## src/rtl/clock_core.sv

```systemverilog
// MM:SS BCD timekeeping core with run/pause/adjust FSM and display blink/select decode.
// Optional countdown mode is enabled by defining CLOCK_CORE_COUNTDOWN_EN (adds input count_down).
module clock_core #(
  parameter int MIN_MAX = 99
) (
  input  logic       clk,
  input  logic       rst,
  input  logic       tick_1hz,
  input  logic       tick_2hz,
  input  logic       btn_pause,
  input  logic       btn_clear,
  input  logic       sw_adj,
  input  logic       sw_sel,
`ifdef CLOCK_CORE_COUNTDOWN_EN
  input  logic       count_down,
`endif
  output logic [3:0] mt,
  output logic [3:0] mo,
  output logic [3:0] st,
  output logic [3:0] so,
  output logic       blink_enable,
  output logic       blink_state,
  output logic       sel_minutes,
  output logic       sel_seconds,
  output logic       rollover
);

  typedef enum logic [1:0] {RUN, PAUSE, ADJ} state_t;

  typedef struct packed {
    logic [3:0] mt;
    logic [3:0] mo;
    logic [3:0] st;
    logic [3:0] so;
  } time_t;

  localparam logic [3:0] MT_MAX = 4'(MIN_MAX / 10);
  localparam logic [3:0] MO_MAX = 4'(MIN_MAX % 10);

  state_t state;
  time_t  tm, t_up, t_dn, t_adj;
  logic   prev_pause, prev_clear;
  logic   pause_edge, clear_edge, cd;
  logic   min_max, sec_max, sec_zero, min_zero, up_wrap;
  logic [3:0] mt_inc, mo_inc, st_inc, so_inc;

`ifdef CLOCK_CORE_COUNTDOWN_EN
  assign cd = count_down;
`else
  assign cd = 1'b0;
`endif

  assign pause_edge = btn_pause & ~prev_pause;
  assign clear_edge = btn_clear & ~prev_clear;

  always_comb begin
    min_max  = (tm.mt == MT_MAX) && (tm.mo == MO_MAX);
    sec_max  = (tm.st == 4'd5) && (tm.so == 4'd9);
    sec_zero = (tm.st == 4'd0) && (tm.so == 4'd0);
    min_zero = (tm.mt == 4'd0) && (tm.mo == 4'd0);

    // Field-local increments: each wraps on its own and never carries out.
    mt_inc = tm.mt;
    mo_inc = tm.mo + 4'd1;
    if (min_max) begin
      mt_inc = 4'd0;
      mo_inc = 4'd0;
    end else if (tm.mo == 4'd9) begin
      mt_inc = tm.mt + 4'd1;
      mo_inc = 4'd0;
    end
    st_inc = tm.st;
    so_inc = tm.so + 4'd1;
    if (sec_max) begin
      st_inc = 4'd0;
      so_inc = 4'd0;
    end else if (tm.so == 4'd9) begin
      st_inc = tm.st + 4'd1;
      so_inc = 4'd0;
    end

    t_up    = sec_max ? '{mt_inc, mo_inc, 4'd0, 4'd0} : '{tm.mt, tm.mo, st_inc, so_inc};
    up_wrap = sec_max && min_max;

    t_adj = sw_sel ? '{tm.mt, tm.mo, st_inc, so_inc} : '{mt_inc, mo_inc, tm.st, tm.so};

    // Borrowing decrement; 00:00 stays put and is flagged by the caller.
    t_dn = tm;
    if (!sec_zero) begin
      if (tm.so == 4'd0) begin
        t_dn.st = tm.st - 4'd1;
        t_dn.so = 4'd9;
      end else begin
        t_dn.so = tm.so - 4'd1;
      end
    end else if (!min_zero) begin
      t_dn.st = 4'd5;
      t_dn.so = 4'd9;
      if (tm.mo == 4'd0) begin
        t_dn.mt = tm.mt - 4'd1;
        t_dn.mo = 4'd9;
      end else begin
        t_dn.mo = tm.mo - 4'd1;
      end
    end
  end

  always_ff @(posedge clk) begin
    if (rst) begin
      tm          <= '0;
      state       <= PAUSE;
      rollover    <= 1'b0;
      blink_state <= 1'b0;
      prev_pause  <= 1'b1;
      prev_clear  <= 1'b1;
    end else begin
      prev_pause <= btn_pause;
      prev_clear <= btn_clear;
      rollover   <= 1'b0;

      if (sw_adj && state != ADJ)
        blink_state <= 1'b1;
      else if (tick_2hz)
        blink_state <= ~blink_state;

      if (sw_adj)
        state <= ADJ;
      else if (state == ADJ)
        state <= PAUSE;
      else if (state == RUN && tick_1hz && cd && sec_zero && min_zero && !clear_edge)
        state <= PAUSE;
      else if (pause_edge)
        state <= (state == RUN) ? PAUSE : RUN;

      // Ticks act on the pre-transition state; clear overrides any tick.
      if (clear_edge) begin
        tm <= '0;
      end else if (state == RUN && tick_1hz) begin
        if (cd) begin
          tm       <= t_dn;
          rollover <= sec_zero && min_zero;
        end else begin
          tm       <= t_up;
          rollover <= up_wrap;
        end
      end else if (state == ADJ && tick_2hz) begin
        tm <= t_adj;
      end
    end
  end

  assign mt           = tm.mt;
  assign mo           = tm.mo;
  assign st           = tm.st;
  assign so           = tm.so;
  assign blink_enable = (state == ADJ);
  assign sel_minutes  = (state == ADJ) && !sw_sel;
  assign sel_seconds  = (state == ADJ) && sw_sel;

endmodule

```

## config.mk

```make
export PLATFORM = asap7
export DESIGN_NAME = clock_core
export DESIGN_NICKNAME = d
export VERILOG_FILES = /design/src/rtl/clock_core.sv
export SDC_FILE = /design/constraint.sdc
export NUM_CORES = 1
export LEC_CHECK = 0
export BUFFER_PORTS_ARGS = -buffer_cell BUFx4_ASAP7_75t_R
export CORE_UTILIZATION = 58
export CORNER = WC
export CTS_CLUSTER_DIAMETER = 5
export CTS_CLUSTER_SIZE = 25
export DETAILED_ROUTE_END_ITERATION = 6
export HOLD_SLACK_MARGIN = 6.0
export PLACE_DENSITY = 0.92
export SYNTH_ARGS = -nofsm -noshare
export SYNTH_HDL_FRONTEND = slang
export SYNTH_SLANG_ARGS = --single-unit
```

## constraint.sdc

```tcl
# times in ps, capacitances in fF
create_clock -name clk -period 1015 [get_ports clk]
set_input_delay 0 -clock clk [delete_from_list [all_inputs] [get_ports clk]]
set_output_delay 0 -clock clk [all_outputs]
set_load 2 [all_outputs]
```

Yosys cells after proc, flatten, opt, wreduce, memory -nomap -nowiden
Index checks and enable logic that the tools add are counted.

Flip-flop bits (word level): 22. Latch bits: 0. Memory bits (writable): 0. ROM bits: 0. Bits of input ports: 8. Output and inout bits: 21. Word-level logic and storage cells: 63. Memories: 0.

Add/sub/neg operators: 4. Multipliers: 0. Divide/modulo/power cells: 0. Magnitude comparators: 0. Equality and inequality tests: 8. Shift operators: 0. Muxes and demuxes: 18. Bitwise gates (word level): 6. Reductions and logical operators: 18.

Operator list (count): $mux W16 (4); $mux W4 (8); $add A4 B1 Y4 const B (4); $eq A4 B4 Y1 const B (3); $logic_and A1 B1 Y1 (8); $mux W2 (3); $reduce_bool A2 Y1 (3); $eq A4 B3 Y1 const B (1); $ne A2 B2 Y1 const B (2); $not A1 Y1 (4); $mux W1 (3); $reduce_and A3 Y1 (1); $reduce_bool A3 Y1 (1); $reduce_or A3 Y1 (1); $and A1 B1 Y1 (2); $eq A2 B2 Y1 const B (1); $logic_not A2 Y1 (1); $ne A2 B1 Y1 const B (1); $reduce_and A2 Y1 (1); $reduce_or A2 Y1 (1); $logic_not A1 Y1 (1).

Depth between registers and ports, before layout
Gate-level depths: netlist of the first run.

Word-level depth: 6. Mapped depth: 6. Mapped depth without buffers: 5.

Worst setup path after synthesis of the first run
OpenSTA, ideal clock, no wires.

Path type: reg-to-reg. From: register tm (netlist bit so[1]). To: register tm (netlist bit st[3]). Setup time: 29.2 ps. Arrival time: 349.6 ps. Required time: 985.8 ps. Slack: 636.3 ps. Stages on the path, launching flop included: 6. Buffers on the path: 0. Clock period less this slack: 378.7 ps. Path through: DFFHQNx1 > INVx3 > OR4x2 > OR5x1 > OAI21x1 > AND3x2.

Word-level cells in the longest chain between the ends: 6. Elaborated cells between the ends (all ways): 8. Those cells by class: 1 x eq/ne; 6 x mux; 1 x reduce/logical.

RTL lines: start, declared (line 41) `time_t tm, t_up, t_dn, t_adj;`; start signal, assigned (line 140) `tm <= t_dn;`; start signal, assigned (line 143) `tm <= t_up;`; start signal, assigned (line 147) `tm <= t_adj;`; $eq A4 B4 Y1 (*) (line 58, 77); $mux W4 or $logic_and A1 B1 Y1 (tied branches) (line 77, 58); $mux W4 (line 74) `if (sec_max) begin`; $mux W16 (line 85) `t_adj = sw_sel ? '{tm.mt, tm.mo, st_inc, so_inc} : '{mt_inc, mo_inc, tm.st, tm.so};`; $mux W16 (line 146) `end else if (state == ADJ && tick_2hz) begin`; $mux W16 (*) (line 138) `end else if (state == RUN && tick_1hz) begin`.

Every way passes the cells marked *; elsewhere a longest branch is shown, timed or not. The select of a mux whose other input is x is not followed. A chain may end at the register's enable or synchronous reset.

Worst setup path in the final report of the first run
From: register state[1]. To: register tm (netlist bit mo[1]).

Word-level cells in the longest chain between the ends: 4. Elaborated cells between the ends (all ways): 9. Those cells by class: 3 x eq/ne; 1 x mux; 5 x reduce/logical.

RTL lines: start, declared (line 40) `state_t state;`; start signal, assigned (line 133) `state <= (state == RUN) ? PAUSE : RUN;`; $eq A2 B2 Y1 or $logic_not A2 Y1 (tied branches) (line 146, 138); $logic_and A1 B1 Y1 (on tied branches) (line 146, 138); $reduce_bool A2 Y1 (no source line) (tied with other cells); $reduce_and A3 Y1 (no source line).

Parallel ways exist; a longest one is shown, timed or not.

==> summary.md, run 1 <==
| Metric | Value |
|---|---|
| Fin crit share | 38.7% |
| Crit path depth | 5 |
| Worst path cell trace | INVx1 -> AND4x1 -> AOI21x1 -> OR4x2 -> AOI21x1 |
| Inserted Clock Buffers | 3 |
| Boundary Pins | 29 |
| Number of hold violations in the final report | 0 |
| Synthesized area per cell | 0.124 sq um |
| Global route total overflow | 0 |
| Min cycle time layout | 393 ps |
| Worst EP required | 1062 ps |
| Crit Path Class | reg -> reg |
| CTS Sinks | 22 |
| Worst Max-Slew Pin Slew | 167 ps |
| Die ar. | 55.8 sq um |
| Worst Hold Margin | 6.94 ps |
| DP Wirelength | 253 um |
| CP max-delay cell | DFFHQNx1 |
| Clock network fraction of design power | 23.8% |
| Port Buffers | 28 |
| Reg clk slew, reported paths | 56 ps |
| P_leak | 332 nW |
| Syn_nets | 148 |
| Count of different cell masters after synthesis | 30 |
| Psw | 0.00843 mW |
| Ant. Diodes | 0 |
| Unrepaired setup endpoints after global routing | no |
| H-Tree Depth | 1 |
| Height of the die | 7.47 um |
| Yosys top cell area share | 37.0% |
| Post-synthesis cell count | 140 |
| Num rows | 19 |
| CTS tree | built |
| Fillcell total | 135 |
| M3 WL | 168 um |
| First-pass GRT wire length | 575 um |
| Pins Over Slew Limit | 0 |
| Setup Viol. Count Final | 0 |
| Length of routed M4 wiring | 32 um |
| Max Clk Rate | 2550 MHz |
| Flop pwr share | 61.8% |
| DR pass1 iterations | 4 |
| WHS Path Cells | 4 |
| Total GRT Usage | 7.62% |
| Pwr/cell area | 1540 mW/mm^2 |
| Largest net degree at the start of global routing | 17 |
| Initial core utilization | 62.6% |
| CP arrival | 440 ps |
| Yosys Warn Count | 1 |
| Max IR drop VDD | 0.000977 V |
| Top cell type by total area after synthesis | DFFHQNx1 |
| Post-placement cell area | 21.2 sq um |
| CTS max path bufs | 2 |
| R2R Setup Slk | 622 ps |
| Routed WL per cell | 1.54 um |
| Relative slew slack | 47.9% |
| Family with the most delay on the worst path | simple AND/OR/NAND/NOR gates |
| Most frequent cells in the layout | BUFx4 (28), DFFHQNx1 (22), INVx1 (18), AND2x2 (13), BUFx2 (12) |
| Maximum fanout along the worst path | 10 |
| WP buf/inv | 1 |
| Post-synth design cell area | 17.4 sq um |
| Status | finished clean |
| Vias in the first global route | 1,327 |
| Commonest non-fill, non-tap cell in the layout | BUFx4 |
| Post-CTS Setup Bufs | 0 |
| Area of the core | 27.7 sq um |
| Fin area | 22.0 sq um |
| Switching part of the total | 24.8% |
| Via Count | 1,356 |
| Seq/Total Area, Yosys | 37.0% |
| Crit start category | flop |
| Vias per cell | 6.28 |
| Initial DRC count | 17 |
| Hold Crit Class | in -> reg |
| CP endpoint kind | flop |
| Die width | 7.47 um |
| GP Congestion | 0.516 |
| CTS hold repair buffers | 9 |
| Worst Reg-to-Reg Cells | 5 |
| M2 WL | 121 um |
| Synth area leaders | DFFHQNx1 (37%), AND2x2 (6.6%), OAI21x1 (4.7%) |
| Antenna viol nets, final | 0 |
| Area growth syn-to-layout | 27.0% |
| Top cell by count, worst path | AOI21x1 |
| Share of layout cells above drive strength 1 | 45.5% |
| Total power draw | 0.0340 mW |
| Max_cap viols | 0 |
| Drc violations | 0 |
| Root Driver | BUFx2 |
| Clock latency on the worst-skew pair | 69 ps |
| Fin Setup TNS | 0 ps |
| Slowest cell delay on critical path | 105 ps |
| Cell Int Power | 0.0252 mW |
| Final net count | 188 |
| Combinational cell fraction of total power | 14.5% |
| Drt total wl | 333 um |
| # resized after CTS | 0 |
| Final Skew | 7.08 ps |
| #FFs+latches synth | 22 |
==> worst paths after layout <==
path / startpoint / end
min reg2reg: mt[1]$_SDFFE_PP0P_ / rollover$_SDFF_PP0_
min: rst / mt[1]$_SDFFE_PP0P_
max reg2reg: state[1]$_SDFFE_PP0P_ / mo[1]$_SDFFE_PP0P_
max: state[1]$_SDFFE_PP0P_ / mo[1]$_SDFFE_PP0P_
==> through the flow <==
step / setup slack, ps / cells / util [%]
after floorplan: 636 / 140 / -
after global placement: 636 / 204 / 76.4
after detailed placement: 631 / 204 / 76.4
after CTS: 625 / 216 / 79.5
after global routing: 611 / 216 / 79.5
final: 622 / 216 / 79.5
==> logic make-up (layout without fill, tap and decap cells) <==
family                    count (synthesis)  after routing  share of synthesized area (%)
AOI/OAI and AO/OA                        32             32                           21.3
xor gates and xnor gates                  3              3                           2.77
buffers and inverters                    26             64                           7.90
DFF                                      22             22                           37.0
and+or+nand+nor                          57             57                           31.1
==> power by group through the flow <==
stage / Sequential (mW) / Clock (mW) / Combinational (mW)
2_1_floorplan: 0.0218 / 0 / 0.00280
3_3_place_gp: 0.0218 / 0 / 0.00432
3_5_place_dp: 0.0219 / 0 / 0.00436
4_1_cts: 0.0210 / 0.00812 / 0.00485
5_1_grt: 0.0210 / 0.00858 / 0.00510
6_report: 0.0210 / 0.00807 / 0.00492
==> synthesized netlist by cell type, drive strengths merged <==
master  instances
INV            24
DFFHQN         22
AND2           13
AND3           10
AO21            9
NAND2           7
OAI21           7
OR4             7
AOI21           6
OR3             6
OA21            5
OR2             5
AND5            3
XNOR2           3
AND4            2
AO31            2
BUF             2
NOR2            2
OR5             2
AO32            1
AOI211          1
OA211           1
==> registers in the layout (all words and copies together) (netlist names) <==
register     cells
st               4
state            2
prev_pause       1
rollover         1
mo               4
prev_clear       1
blink_state      1
so               4
mt               4
==> per-layer routing <==
layer	part of all wire, %	vias up	global-route usage (%)
M7	0	-	0
M6	0	0	0
M5	3.3	0	2.14
M4	9.6	18	3.19
M3	50	75	15.5
M2	36	706	16.2
M1	-	557	-
==> area by class of cell <==
cell class,instances,area [sq um],area share (%)
sequential,22,6.42,29.1
tap,38,1.11,5.03
timing repair buffer,37,3.51,15.9
multi-input combinational,92,9.56,43.4
inverter,24,1.21,5.49
clock buffer,3,0.219,0.993
==> worst register-to-register path: stages, from the launching register on <==
cell and delay (ps):
DFFHQNx1 105, INVx1 52, AND4x1 66, AOI21x1 46, OR4x2 83, AOI21x1 18
Power figures use the tool's default switching activity.
==> inputs of run 2 (changes only) <==
- CORE_ASPECT_RATIO: not set -> 2
- CORE_UTILIZATION: 58 -> 49
- PLACE_DENSITY: 0.92 -> 0.84
- clock period: 1015 -> 340 ps (I/O delays scaled with it)
==> summary.md, run 2 (synthesized netlist as in run 1, its figures left out) <==
| Metric | Value |
|---|---|
| Commonest non-fill, non-tap cell in the layout | BUFx2 |
| Worst EP required | 397 ps |
| Crit start category | flop |
| Final net count | 221 |
| Pins Over Slew Limit | 0 |
| Area growth syn-to-layout | 47.8% |
| Family with the most delay on the worst path | simple AND/OR/NAND/NOR gates |
| Worst path cell trace | INVx2 -> OR4x2 -> OR5x1 -> OAI21x1 -> AND3x2 |
| Drt total wl | 383 um |
| Initial DRC count | 50 |
| Via Count | 1,529 |
| Status | finished, violations left |
| Inserted Clock Buffers | 3 |
| Final worst setup slack | -21.8 ps |
| Max Clk Rate | 2760 MHz |
| Unrepaired setup endpoints after global routing | yes |
| Vias in the first global route | 1,519 |
| GP Congestion | 0.547 |
| Drc violations | 0 |
| Port Buffers | 28 |
| CP max-delay cell | DFFHQNx1 |
| Most frequent cells in the layout | BUFx2 (41), BUFx4 (28), DFFHQNx1 (22), INVx1 (17), AND2x2 (13) |
| Root Driver | BUFx2 |
| CTS Sinks | 22 |
| Reg clk slew, reported paths | 66 ps |
| Final Skew | 9.26 ps |
| Initial core utilization | 51.5% |
| Num rows | 30 |
| Number of hold violations in the final report | 0 |
| Boundary Pins | 29 |
| Pwr/cell area | 4200 mW/mm^2 |
| Final Non-Filler Cells | 272 |
| Hold Crit Class | in -> reg |
| CTS tree | built |
| CTS max path bufs | 2 |
| Maximum fanout along the worst path | 3 |
| Setup crit start | so[2]$_SDFFE_PP0P_ |
| Worst Hold Launch | sw_adj |
| Height of the die | 10.4 um |
| First-pass GRT wire length | 633 um |
| Antenna viol nets, final | 0 |
| Die width | 6.21 um |
| DR pass1 iterations | 2 |
| Relative slew slack | 71.1% |
| Max IR drop VDD | 0.00180 V |
| Worst Max-Slew Pin Slew | 92.6 ps |
| Worst Hold Margin | 10.6 ps |
| Slowest cell delay on critical path | 106 ps |
| Fillcell total | 167 |
| Global route total overflow | 0 |
| Min cycle time layout | 362 ps |
| Max_cap viols | 0 |
| Failing checks | setup timing |
| Ant. Diodes | 0 |
| P_leak | 393 nW |
| Post-Place Cells | 252 |
| CP arrival | 419 ps |
| Area of the core | 33.7 sq um |
| Clock latency on the worst-skew pair | 74 ps |
| Setup Viol. Count Final | 8 |
| CP endpoint kind | flop |
| Total GRT Usage | 7.66% |
| FF-to-FF Start | so[2]$_SDFFE_PP0P_ |
| Die ar. | 64.6 sq um |
| Vias per cell | 5.62 |
| Largest net degree at the start of global routing | 15 |
| H-Tree Depth | 1 |
| WP buf/inv | 1 |
| Share of layout cells above drive strength 1 | 56.6% |
| Routed WL per cell | 1.41 um |
| Fin crit share | 106% |
| DP Wirelength | 296 um |
| Crit Path Class | reg -> reg |
-- run 2: cell types whose count changed in the layout (fill, tap and decap cells not counted), moves of 2 or more --
cell    delta
BUFx2     +29
AND5x1     -2
AND5x2     +2
BUFx3      +4
-- run 2: metal layers --
metal	global-route usage, %	vias to the layer above	wire length [um]	part of all wire [%]
M2	13.2	805	114	30
M1	-	624	-	-
M4	2.08	19	26	6.8
M6	0	0	0	0
M5	2.36	0	10	2.6
M7	0	-	0	0
M3	18.6	81	231	60
-- run 2: where the power goes --
part           switching (mW)  internal, mW
Clock                  0.0196       0.00821
Combinational         0.00811       0.00916
Sequential            0.00122        0.0611
-- run 2: path summary, 6_finish.rpt --
path / slack, ps / endpoint / cells past startpoint
setup / recovery: -22 / st[3]$_SDFFE_PP0P_ / 5
hold / removal: 11 / state[0]$_SDFFE_PP1P_ / 5
setup reg to reg: -22 / st[3]$_SDFFE_PP0P_ / 5
hold reg to reg: 109 / rollover$_SDFF_PP0_ / 1
-- run 2: timing repair --
| item | 4_1_cts | 5_1_grt |
|---|---|---|
| endpoints found under the setup margin | 10 | 15 |
| hold endpoints to repair | 9 | 2 |
| setup buffers | 3 | 2 |
| pin swaps | 9 | 6 |
| hold buffers | 10 | 1 |
| gates resized for setup | 1 | 4 |
-- run 2: cell type report --
| type | instances | area [sq um] | area share, % |
|---|---|---|---|
| Multi-Input combinational cell | 92 | 9.99 | 38.9 |
| Clock buffer | 3 | 0.219 | 0.853 |
| Inverter | 24 | 1.22 | 4.78 |
| Timing Repair Buffer | 70 | 5.98 | 23.3 |
| Tap cell | 60 | 1.75 | 6.82 |
| Clock inverter | 1 | 0.0729 | 0.284 |
| Sequential cell | 22 | 6.42 | 25.0 |
-- run 2: worst reg2reg max path, delay by kind of cell (launching register included) --
family / cells / stage delay [ps]
buf+inv: 1 / 20
flops: 1 / 106
compound gates: 1 / 24
simple gates: 3 / 197
-- run 2: stage by stage --
| step | total power [mW] | util [%] | TNS, ps | setup slack (ps) | area (sq um) |
|---|---|---|---|---|---|
| after floorplan | 0.0732 | - | -198 | -38.7 | 17.5 |
| after global placement | 0.0794 | 71.0 | -75.3 | -14.8 | 23.9 |
| after detailed placement | 0.0796 | 71.0 | -97.8 | -20.7 | 23.9 |
| after CTS | 0.107 | 75.2 | -72.7 | -20.1 | 25.3 |
| after global routing | 0.110 | 76.1 | -160 | -28.8 | 25.6 |
| final | 0.108 | 76.1 | -90.8 | -21.8 | 25.6 |
==> inputs of run 3 (changes only) <==
- clock period: 340 -> 320 ps (I/O delays scaled with it)
==> summary.md, run 3 (synthesized netlist as in run 1, its figures left out) <==
| Metric | Value |
|---|---|
| CTS Sinks | 22 |
| P_leak | 419 nW |
| Via Count | 1,531 |
| Boundary Pins | 29 |
| Combinational cell fraction of total power | 16.8% |
| Max IR drop VDD | 0.00246 V |
| DP Wirelength | 303 um |
| H-Tree Depth | 1 |
| Number of hold violations in the final report | 0 |
| Max_cap viols | 0 |
| Worst Hold Launch | btn_clear |
| GP Congestion | 0.546 |
| Hold endpoint | mt[1]$_SDFFE_PP0P_ |
| Die width | 6.21 um |
| Failing checks | setup timing |
| Hold Crit Class | in -> reg |
| Slowest cell delay on critical path | 110 ps |
| Max Clk Rate | 2710 MHz |
| Initial core utilization | 51.5% |
| Worst path cell trace | INVx2 -> OR4x2 -> OR5x1 -> OAI21x1 -> AND3x2 |
| Status | finished, violations left |
| Family with the most delay on the worst path | simple AND/OR/NAND/NOR gates |
| Total GRT Usage | 7.88% |
| Pre-CTS WS | -43.3 ps |
| Antenna viol nets, final | 0 |
| Die ar. | 64.6 sq um |
| Largest net degree at the start of global routing | 17 |
| Initial DRC count | 33 |
| Clock latency on the worst-skew pair | 72 ps |
| Drt total wl | 393 um |
| Global route total overflow | 0 |
| Vias per cell | 5.59 |
| Unrepaired setup endpoints after global routing | yes |
| Routed WL per cell | 1.43 um |
| Root Driver | BUFx2 |
| Ant. Diodes | 0 |
| Commonest non-fill, non-tap cell in the layout | BUFx2 |
| CTS max path bufs | 2 |
| Reg-to-Reg End | st[3]$_SDFFE_PP0P_ |
| WHS Path Cells | 4 |
| R2R Setup Slk | -49 ps |
| Height of the die | 10.4 um |
| Fin Setup TNS | -424 ps |
| Setup Viol. Count Final | 16 |
| Fin crit share | 115% |
| Worst EP required | 376 ps |
| Pwr/cell area | 4460 mW/mm^2 |
| Switching part of the total | 25.3% |
| Relative slew slack | 70.9% |
| Vias in the first global route | 1,586 |
| Cell Int Power | 0.0873 mW |
| Final worst setup slack | -49.4 ps |
| Share of layout cells above drive strength 1 | 58.4% |
| Final Skew | 8.17 ps |
| Worst Max-Slew Pin Slew | 93.3 ps |
| Drc violations | 0 |
| Most frequent cells in the layout | BUFx2 (39), BUFx4 (25), DFFHQNx1 (22), INVx1 (15), AND2x2 (12) |
| CP max-delay cell | DFFHQNx1 |
| CP endpoint kind | flop |
| Num rows | 30 |
| DR pass1 iterations | 3 |
| Crit Path Class | reg -> reg |
| Reg clk slew, reported paths | 61 ps |
| Port Buffers | 28 |
| Psw | 0.0298 mW |
| Inserted Clock Buffers | 3 |
| FF-to-FF Start | so[2]$_SDFFE_PP0P_ |
| Clock network fraction of design power | 26.8% |
| Crit start category | flop |
| Final net count | 223 |
| CP arrival | 425 ps |
| Min cycle time layout | 369 ps |
| Pins Over Slew Limit | 0 |
| Maximum fanout along the worst path | 4 |
| Area of the core | 33.7 sq um |
| Worst Reg-to-Reg Cells | 5 |
| First-pass GRT wire length | 644 um |
| Area growth syn-to-layout | 51.9% |
| CTS tree | built |
| WP buf/inv | 1 |
| Flop pwr share | 56.4% |
## run 3: per-stage QoR
stage	util [%]	cells	instance area, sq um	hold slack, ps	total power [mW]
6_report	78.2	274	26.3	11.9	0.118
5_1_grt	78.2	274	26.3	10.8	0.121
4_1_cts	77.2	272	26.0	6.22	0.117
3_5_place_dp	72.0	256	24.2	53.1	0.0852
3_3_place_gp	72.0	256	24.2	53.3	0.0850
2_1_floorplan	-	140	17.6	8.77	0.0778
## run 3: how the worst max path moves through the flow
stage	from	endpoint	slack, ps	cells past startpoint
2_1_floorplan	so[1]$_SDFFE_PP0P_	st[3]$_SDFFE_PP0P_	-59	5
3_3_place_gp	so[0]$_SDFFE_PP0P_	mt[3]$_SDFFE_PP0P_	-38	6
3_5_place_dp	so[0]$_SDFFE_PP0P_	mt[3]$_SDFFE_PP0P_	-43	6
4_1_cts	so[2]$_SDFFE_PP0P_	st[3]$_SDFFE_PP0P_	-42	5
5_1_grt	so[2]$_SDFFE_PP0P_	st[3]$_SDFFE_PP0P_	-56	5
6_report	so[2]$_SDFFE_PP0P_	st[3]$_SDFFE_PP0P_	-49	5
## run 3: power groups by stage
| stage | clock network (mW) | logic, mW | registers (mW) |
|---|---|---|---|
| after floorplan | 0 | 0.00861 | 0.0692 |
| after global placement | 0 | 0.0160 | 0.0690 |
| after detailed placement | 0 | 0.0163 | 0.0690 |
| after CTS | 0.0317 | 0.0190 | 0.0663 |
| after global routing | 0.0340 | 0.0205 | 0.0664 |
| final | 0.0315 | 0.0197 | 0.0663 |
## run 3: metal layers
| layer | wire length, um | vias up | global-route usage [%] |
|---|---|---|---|
| M4 | 28 | 17 | 2.43 |
| M7 | 0 | - | 0 |
| M1 | - | 628 | - |
| M5 | 14 | 0 | 2.80 |
| M2 | 118 | 806 | 12.7 |
| M6 | 0 | 0 | 0 |
| M3 | 231 | 80 | 19.3 |
## run 3: tightest hold or removal path, stage by stage
cell and delay [ps]:
BUFx2 19, BUFx4 33, AO21x1 43, AOI21x1 19
## run 3: final cells by class
| class | count | area [sq um] |
|---|---|---|
| Timing Repair Buffer | 72 | 6.43 |
| Multi-Input combinational cell | 92 | 10.2 |
| Fill cell | 158 | 7.33 |
| Inverter | 24 | 1.25 |
| Sequential cell | 22 | 6.42 |
| Tap cell | 60 | 1.75 |
| Clock buffer | 4 | 0.335 |
## run 3: timing repair
action / 4_1_cts / 5_1_grt
hold buffers: 8 / 1
setup buffers: 4 / 4
pin swaps: 17 / 7
endpoints found under the setup margin: 19 / 19
gates cloned: 0 / 0
endpoints found under the hold margin: 8 / 1
gates resized for setup: 15 / 5
